File: src/rtl/uart_tx_buffered.sv
// rtl/uart_tx_buffered.sv - buffered UART transmitter with FIFO, prescaler and configurable framing
//
// Accepts words as DATA_VALID pulses into a DEPTH-entry FIFO and serialises them
// back-to-back. Frame: start bit, DATA_WD data bits LSB first, optional parity bit,
// then one or two stop bits. Bit timing comes from a prescaler that runs on CLK.
//
// Ports:
//   CLK         system clock
//   RST         synchronous reset, active-high
//   P_DATA      word to transmit
//   DATA_VALID  push P_DATA this cycle (dropped if the FIFO is full)
//   PAR_EN      1 = parity bit present
//   PAR_TYPE    0 = even, 1 = odd
//   STOP2       1 = two stop bits
//   DIV_RATIO   CLK cycles per bit; 0 and 1 both mean 1
//   CLR_OVF     clears OVERFLOW (a simultaneous drop wins)
//   S_DATA      serial line, idle high
//   busy        frame in progress
//   FIFO_FULL   FIFO holds DEPTH words
//   FIFO_EMPTY  FIFO holds no words
//   LEVEL       number of words held
//   OVERFLOW    sticky: a push was dropped

module uart_tx_buffered #(
    parameter int DATA_WD = 8,
    parameter int DEPTH   = 4,
    parameter int DIV_WD  = 8
) (
    input  logic                     CLK,
    input  logic                     RST,
    input  logic [DATA_WD-1:0]       P_DATA,
    input  logic                     DATA_VALID,
    input  logic                     PAR_EN,
    input  logic                     PAR_TYPE,
    input  logic                     STOP2,
    input  logic [DIV_WD-1:0]        DIV_RATIO,
    input  logic                     CLR_OVF,
    output logic                     S_DATA,
    output logic                     busy,
    output logic                     FIFO_FULL,
    output logic                     FIFO_EMPTY,
    output logic [$clog2(DEPTH):0]   LEVEL,
    output logic                     OVERFLOW
);

    localparam int PW = $clog2(DEPTH);
    localparam int LW = PW + 1;
    localparam int BW = $clog2(DATA_WD);

    typedef enum logic [2:0] {
        ST_IDLE,
        ST_START,
        ST_DATA,
        ST_PARITY,
        ST_STOP1,
        ST_STOP2
    } state_t;

    // ------------------------------------------------------------------
    // FIFO
    // ------------------------------------------------------------------
    logic [DATA_WD-1:0] mem_q [DEPTH];
    logic [PW-1:0]      wr_ptr_q;
    logic [PW-1:0]      rd_ptr_q;
    logic [LW-1:0]      level_q;
    logic [LW-1:0]      level_d;
    logic               full_q;
    logic               empty_q;
    logic               ovf_q;
    logic               ovf_d;

    logic               push;
    logic               drop;
    logic               pop;
    logic [DATA_WD-1:0] head;

    // A push against a full FIFO is dropped even when a pop frees a slot in the
    // same cycle, because fullness is judged on the registered flag.
    assign push = DATA_VALID && !full_q;
    assign drop = DATA_VALID && full_q;
    assign head = mem_q[rd_ptr_q];

    always_comb begin
        level_d = level_q;
        case ({push, pop})
            2'b10:   level_d = level_q + LW'(1);
            2'b01:   level_d = level_q - LW'(1);
            default: level_d = level_q;
        endcase
        // Set beats clear when both happen in the same cycle.
        ovf_d = drop | (ovf_q & ~CLR_OVF);
    end

    always_ff @(posedge CLK) begin
        if (push) begin
            mem_q[wr_ptr_q] <= P_DATA;
        end
    end

    always_ff @(posedge CLK) begin
        if (RST) begin
            wr_ptr_q <= '0;
            rd_ptr_q <= '0;
            level_q  <= '0;
            full_q   <= 1'b0;
            empty_q  <= 1'b1;
            ovf_q    <= 1'b0;
        end else begin
            // Pointers are PW bits wide, so they wrap modulo DEPTH naturally.
            if (push) begin
                wr_ptr_q <= wr_ptr_q + PW'(1);
            end
            if (pop) begin
                rd_ptr_q <= rd_ptr_q + PW'(1);
            end
            level_q <= level_d;
            full_q  <= (level_d == LW'(DEPTH));
            empty_q <= (level_d == '0);
            ovf_q   <= ovf_d;
        end
    end

    // ------------------------------------------------------------------
    // Transmit FSM
    // ------------------------------------------------------------------
    state_t             state_q;
    logic [DATA_WD-1:0] shift_q;
    logic               par_bit_q;
    logic               par_en_q;
    logic               stop2_q;
    logic [DIV_WD-1:0]  lim_q;       // last prescaler count of a bit period (N-1)
    logic [DIV_WD-1:0]  cnt_q;
    logic [BW-1:0]      bit_idx_q;
    logic               sdata_q;
    logic               busy_q;

    logic               bit_end;
    logic               frame_end;

    assign bit_end   = (cnt_q == lim_q);
    assign frame_end = bit_end &&
                       (((state_q == ST_STOP1) && !stop2_q) || (state_q == ST_STOP2));

    // Pop either from idle or at the very end of the last stop bit, which lets
    // queued words go out with no idle gap between frames.
    assign pop = !empty_q && ((state_q == ST_IDLE) || frame_end);

    always_ff @(posedge CLK) begin
        if (RST) begin
            state_q   <= ST_IDLE;
            shift_q   <= '0;
            par_bit_q <= 1'b0;
            par_en_q  <= 1'b0;
            stop2_q   <= 1'b0;
            lim_q     <= '0;
            cnt_q     <= '0;
            bit_idx_q <= '0;
            sdata_q   <= 1'b1;
            busy_q    <= 1'b0;
        end else begin
            // The line is a registered image of the current state, so it trails
            // the state by one cycle; every bit still lasts a full period.
            case (state_q)
                ST_START:  sdata_q <= 1'b0;
                ST_DATA:   sdata_q <= shift_q[0];
                ST_PARITY: sdata_q <= par_bit_q;
                default:   sdata_q <= 1'b1;
            endcase

            if (pop) begin
                // Configuration is sampled only here, so mid-frame changes wait
                // for the next frame.
                shift_q   <= head;
                par_bit_q <= (^head) ^ PAR_TYPE;
                par_en_q  <= PAR_EN;
                stop2_q   <= STOP2;
                lim_q     <= (DIV_RATIO == '0) ? '0 : DIV_RATIO - DIV_WD'(1);
                cnt_q     <= '0;
                bit_idx_q <= '0;
                state_q   <= ST_START;
                busy_q    <= 1'b1;
            end else if (state_q == ST_IDLE) begin
                cnt_q  <= '0;
                busy_q <= 1'b0;
            end else if (bit_end) begin
                cnt_q <= '0;
                case (state_q)
                    ST_START: begin
                        bit_idx_q <= '0;
                        state_q   <= ST_DATA;
                    end
                    ST_DATA: begin
                        shift_q   <= shift_q >> 1;
                        bit_idx_q <= bit_idx_q + BW'(1);
                        if (bit_idx_q == BW'(DATA_WD - 1)) begin
                            state_q <= par_en_q ? ST_PARITY : ST_STOP1;
                        end
                    end
                    ST_PARITY: begin
                        state_q <= ST_STOP1;
                    end
                    ST_STOP1: begin
                        if (stop2_q) begin
                            state_q <= ST_STOP2;
                        end else begin
                            state_q <= ST_IDLE;
                            busy_q  <= 1'b0;
                        end
                    end
                    ST_STOP2: begin
                        state_q <= ST_IDLE;
                        busy_q  <= 1'b0;
                    end
                    default: begin
                        state_q <= ST_IDLE;
                        busy_q  <= 1'b0;
                    end
                endcase
            end else begin
                cnt_q <= cnt_q + DIV_WD'(1);
            end
        end
    end

    assign S_DATA     = sdata_q;
    assign busy       = busy_q;
    assign FIFO_FULL  = full_q;
    assign FIFO_EMPTY = empty_q;
    assign LEVEL      = level_q;
    assign OVERFLOW   = ovf_q;

endmodule
File: config.mk
export PLATFORM = asap7
export DESIGN_NAME = uart_tx_buffered
export DESIGN_NICKNAME = d
export VERILOG_FILES = /design/src/rtl/uart_tx_buffered.sv
export SDC_FILE = /design/constraint.sdc
export NUM_CORES = 1
export LEC_CHECK = 0
export BUFFER_PORTS_ARGS = -buffer_cell BUFx3_ASAP7_75t_R
export CELL_PAD_IN_SITES_DETAIL_PLACEMENT = 0
export CELL_PAD_IN_SITES_GLOBAL_PLACEMENT = 1
export CORE_MARGIN = 1.2
export CORE_UTILIZATION = 50
export CORNER = TC
export CTS_BUF_LIST = BUFx8_ASAP7_75t_R
export CTS_CLUSTER_SIZE = 8
export DETAILED_ROUTE_END_ITERATION = 7
export HOLD_SLACK_MARGIN = 12.0
export PLACE_DENSITY = 0.85
export RECOVER_POWER = 25
export SKIP_CTS_REPAIR_TIMING = 1
export SLEW_MARGIN = 30
export SYNTH_ARGS = -nofsm -noshare
export SYNTH_HDL_FRONTEND = slang
export SYNTH_SLANG_ARGS = --single-unit
File: constraint.sdc
# times in ps, capacitances in fF
create_clock -name CLK -period 438 [get_ports CLK]
set_clock_uncertainty 15 [all_clocks]
set_input_delay 0 -clock CLK [delete_from_list [all_inputs] [get_ports CLK]]
set_output_delay 0 -clock CLK [all_outputs]
set_load 2 [all_outputs]
==> results.toml, run 1 <==
[setup_path]
cp_cell_sequence = "BUFx3 -> NAND2x1 -> OA211x2 -> OA211x2 -> OA211x2 -> OR3x1 -> AND5x1 -> AO221x1"
ff2ff_path_depth = 8
crit_type = "reg -> reg"
cp_common_cell = "OA211x2"
rrSetupSlack_ps = 64
slowest_delay_ps = 92
rr_endpoint = "par_bit_q"
crit_path_top_delay_cell = "DFFHQNx1"
cp.required_ps = 473
crit_path_max_fanout = 14
critPathArrivalTime_ps = 409
start_kind = "register"
setup.worst_path.end_class = "register"

[floorplanning]
die_x_um = 13.20
core_um2 = 113.2
chipHeight_um = 13.20
fp-row-count = 39
pin_count = 31
start_util = 0.5150
die_area_um2 = 174.1

[sta]
period_minus_slack_ps = 374.0
drv_slew = 0
setup_viol = 0
setup_tns_ps = 0
max_freq_mhz = 2674
rsz0062_at_grt = "no"
max_slew_margin = 0.5272
setup_slack_ps = 63.97
finalHoldViolations = 0
worstMarginPinSlew_ps = 151.3
min_period_over_period = 0.8539

[clocking]
cts.sinks = 79
cts.clk_slew.worst_paths_ps = 17
cts_htree_levels = 3
tritoncts = "built"
cts_buffer_depth = 2
cts-root-buf = "BUFx8"
worstSkewPairLatency_ps = 55
cts_buffers = 9

[min_path]
hold_depth = 6
hp-class = "in -> reg"
worstHoldEndpoint = "par_bit_q"
min_from = "PAR_TYPE"

[drt]
wire_per_inst_um = 1.578
drc_errors = 0
drtPass1Iterations = 3
wirelength_um = 994
via_per_inst = 6.362
vias = 4008
drt_iter0_drc = 98
ant_nets = 0

[global_routing]
grt_overflow = 0
grt_max_degree = 23
grt_pass1_vias = 3560
grt_pass1_wl_um = 1545
grt_usage = 0.06613

[layout]
final-seq-area_um2 = 23.04
multiInputGateArea_um2 = 32.43
fin_area_um2 = 70.35
antenna_cells = 0
fillerInstances = 595
drive_above_1_share = 0.4348
fin_nets = 571
fin_util = 0.6217
area_growth_pct = 20.72

[synthesis]
syn_nets = 457
synth.avg_cell_area_um2 = 0.1343
synth_top_cell_by_area = "DFFHQNx1"
synth_top_cells_by_area = "DFFHQNx1, NOR2x1, AO21x1, AND2x2, NAND2x1"
ys_types = 31
synth_top_area_frac = 0.3953
synth-seq-cells = 79
synth_cells = 434
synth_seq_area_share = 0.3953
netlist_area_um2 = 58.28
ys_warn_count = 1

[pwr]
peakVddDrop_v = 0.006583
powerDensity_mw_per_mm2 = 15240
report.power.total_uw = 1072
p_leak_uw = 0.05947

[placement]
dpl_worst_slack_ps = 61.19
place_hpwl_um = 681.8
place_area_um2 = 62.17
place.gp.congestion = 0.5387
portBuffers = 30

[run_status]
status = "finished, final reports clean"

[run]
max-cap-violations = 0
worst max path at each step:
stage | start | slack [ps] | endpoint
after floorplan | register | 105 | par_bit_q
after global placement | register | 66 | par_bit_q
after detailed placement | register | 61 | par_bit_q
after CTS | register | 64 | par_bit_q
after global routing | register | 54 | par_bit_q
final | register | 64 | par_bit_q
registers in the layout (all words and copies together) (netlist names), 3 cells and up, named ones only:
signal     count
mem_q         32
cnt_q          8
lim_q          8
shift_q        8
LEVEL          3
bit_idx_q      3
state_q        3
layer usage:
metal / wire length [um] / GRT usage
M7: 0 / 0
M6: 0 / 0
M5: 30 / 0.02397
M4: 52 / 0.02531
M3: 504 / 0.1327
M2: 406 / 0.1408
where the power goes:
part           switching (uW)  total [uW]  internal (uW)
Sequential               64.7         417            353
Clock                    78.4         154           75.6
Combinational             229         501            272
cell usage after synthesis (all sizes together):
master  instances
BUF            19
INV            29
AO21           40
AND2           28
AO22            2
AND5            2
AOI21           7
OA22            5
OA21           20
OR3            14
AOI211          9
DFFHQN         79
XOR2           10
OA211          16
OR2             7
OAI21          10
AO32            1
XNOR2          11
AO221           5
NOR2           56
NOR3            2
OR4             2
AND3           19
AO211           6
NAND2          26
AND4            9
final cells by class:
class                           instances  area share
Inverter                               29     0.01824
Sequential cell                        79      0.3275
Clock inverter                          6    0.006632
Clock buffer                            9     0.02238
Multi-Input combinational cell        307      0.4609
Tap cell                               78     0.03233
Timing Repair Buffer                  122      0.1320
metrics by stage:
| step | hold slack, ps | cells |
|---|---|---|
| 2_1_floorplan | -6.800 | 434 |
| 4_1_cts | -48.99 | 544 |
| 6_report | 14.39 | 630 |
| 5_1_grt | 14.12 | 630 |
| 3_5_place_dp | 11.91 | 529 |
| 3_3_place_gp | 11.69 | 529 |
cell usage in the layout (no fill, tap or decap), types with 11 or more instances in the layout:
cell type | synthesis | routed
DFFHQNx1 | 79 | 79
NOR2x1 | 56 | 56
AND2x2 | 27 | 27
OA21x2 | 20 | 20
BUFx2 | 15 | 95
INVx1 | 28 | 29
XNOR2x2 | 11 | 11
OR3x1 | 14 | 14
AND3x1 | 19 | 19
BUFx3 | 2 | 27
AO21x1 | 40 | 40
NAND2x1 | 26 | 26
OA211x2 | 16 | 16
logic make-up after synthesis:
family                 count (synthesis)  synth area share
AND/OR/NAND/NOR                      165            0.2549
AO/OA/AOI/OAI                        121            0.2437
flip-flops                            79            0.3953
XOR/XNOR                              21           0.05779
buffers and inverters                 48           0.04829
worst max-delay path: cells and delay by family, from the launching register on:
family	cells	cell delay [ps]
AO/OA/AOI/OAI	4	142
AND/OR/NAND/NOR	3	71
buffers and inverters	1	48
flip-flops	1	92
No activity file was read; power rests on OpenSTA's default activity.
==> inputs of run 2 (changes only) <==
==> constraint.sdc (replaced) <==
# times in ps, capacitances in fF
create_clock -name CLK -period 438 [get_ports CLK]
set_clock_uncertainty 15 [all_clocks]
set_input_delay 43.8 -clock CLK [delete_from_list [all_inputs] [get_ports CLK]]
set_output_delay 43.8 -clock CLK [all_outputs]
set_load 2 [all_outputs]
==> run 2 against run 1 <==
  * Global-route usage stayed put
  * Critical path depth stayed put
  * Clock power hardly changed
  * First-iteration DRC count is 13% lower
  * Register-to-register slack hardly changed
  * Utilization is 4.3 points lower
  * Flip-flop and latch count stayed put
  * Combinational power is 5.4% lower
  * Cell count is 10% lower
  * Largest cell class unchanged
  * Highest routed layer unchanged
==> results.toml, run 2 (same netlist as run 1, synthesis figures left out) <==
[clocking]
tritoncts = "built"
cts.sinks = 79
cts_buffers = 9
cts_htree_levels = 3
worstSkewPairLatency_ps = 55
cts-root-buf = "BUFx8"
cts.clk_slew.worst_paths_ps = 17
cts_buffer_depth = 2

[setup_path]
crit_path_top_delay_cell = "DFFHQNx1"
rr_endpoint = "par_bit_q"
slowest_delay_ps = 92
cp_cell_sequence = "BUFx3 -> NAND2x1 -> OA211x2 -> OA211x2 -> OA211x2 -> OR3x1 -> AND5x1 -> AO221x1"
crit_buf_inv = 1
crit_type = "reg -> reg"
rrSetupSlack_ps = 63
start_kind = "register"
critPathArrivalTime_ps = 410
worst-path-stages = 8
crit_end = "par_bit_q"
cp_common_cell = "OA211x2"
crit_path_max_fanout = 14
setup.worst_path.end_class = "register"
cp.required_ps = 473
ff2ff_path_depth = 8
crit_family = "compound AO/OA/AOI/OAI gates"

[global_routing]
grt_max_degree = 23
grt_usage = 0.06613
grt_pass1_vias = 3560
grt_pass1_wl_um = 1545
grt_overflow = 0

[layout]
largest_reg_flops = 32
antenna_cells = 0
drive_above_1_share = 0.3580
area_growth_pct = 12.46
top_register = "mem_q"
fin_nets = 505
mostFrequentLayoutCell = "DFFHQNx1"
final_cell_mix = "DFFHQNx1, NOR2x1, AO21x1"
stdcell_count = 564

[drt]
vias = 3758
routed-wl-m4_um = 50
drt_iter0_drc = 85
wl_m3_um = 468
ant_nets = 0
via_per_inst = 6.663
wire_per_inst_um = 1.658
wirelength_m2_um = 386
drc_errors = 0
drtPass1Iterations = 4
wirelength_um = 935

[floorplanning]
chipHeight_um = 13.20
core_um2 = 113.2
die_x_um = 13.20
die_area_um2 = 174.1
fp-row-count = 39
pin_count = 31
start_util = 0.5150

[min_path]
hp-class = "in -> reg"

[sta]
setup_viol = 0
finalHoldViolations = 0
setup_tns_ps = 0
min_period_over_period = 0.8554
drv_slew = 0
period_minus_slack_ps = 374.7
holdWs_ps = 13.54
max_freq_mhz = 2669
max_slew_margin = 0.5331
worstMarginPinSlew_ps = 149.4
rsz0062_at_grt = "no"

[run_status]
status = "finished, final reports clean"

[pwr]
powerDensity_mw_per_mm2 = 15950
p_leak_uw = 0.05472
peakVddDrop_v = 0.006387

[placement]
place.gp.congestion = 0.5387
place_hpwl_um = 681.8
portBuffers = 30
placed_cells = 529

[run]
max-cap-violations = 0
-- run 2: cell count changes in the layout (fill, tap and decap cells not counted) --
cell	change
BUFx2	-66
-- run 2: tightest hold or removal path, cell delays in order --
cell and delay [ps]:
BUFx3 12, INVx1 5, AO22x1 18, AND2x2 18
-- run 2: per-layer routing --
layer  vias up  part of all wire  global-route usage
M7           -                 0                   0
M6           0                 0                   0
M5           0             0.032             0.02397
M4          30             0.053             0.02531
M3         109              0.50              0.1327
M2        2033              0.41              0.1408
M1        1586                 -                   -
-- run 2: report_power, final --
part           switching, uW  internal [uW]
clock                   78.8           75.6
combinational            222            252
sequential              64.4            353
total                    365            680
-- run 2: final cells by class --
class                   count  area, um2
clock inverters             6     0.4666
fillers                   612      47.62
inverters                  29      1.283
well taps                  78      2.274
multi-input cells         307      32.43
clock buffers               9      1.575
flip-flops and latches     79      23.04
repair buffers             56      4.476
-- run 2: stage by stage --
| stage | power [uW] | area (um2) | setup WS, ps | utilization |
|---|---|---|---|---|
| after floorplan | 843.9 | 58.28 | 104.5 | - |
| after global placement | 894.2 | 62.17 | 66.37 | 0.5494 |
| after detailed placement | 898.7 | 62.17 | 61.19 | 0.5494 |
| after CTS | 1049 | 64.21 | 64.06 | 0.5675 |
| after global routing | 1085 | 65.54 | 52.62 | 0.5792 |
| final | 1045 | 65.54 | 63.34 | 0.5792 |
-- run 2: worst min path at each step --
stage,from,end,slack (ps),depth (start not counted)
detailed placement,lim_q[4],lim_q[4],46,1
CTS,P_DATA[1],mem_q[0][1],-5,2
global route,P_DATA[3],mem_q[3][3],13,3
global placement,lim_q[4],lim_q[4],45,1
finish,CLR_OVF,OVERFLOW,14,4
floorplan,P_DATA[0],mem_q[0][0],37,1
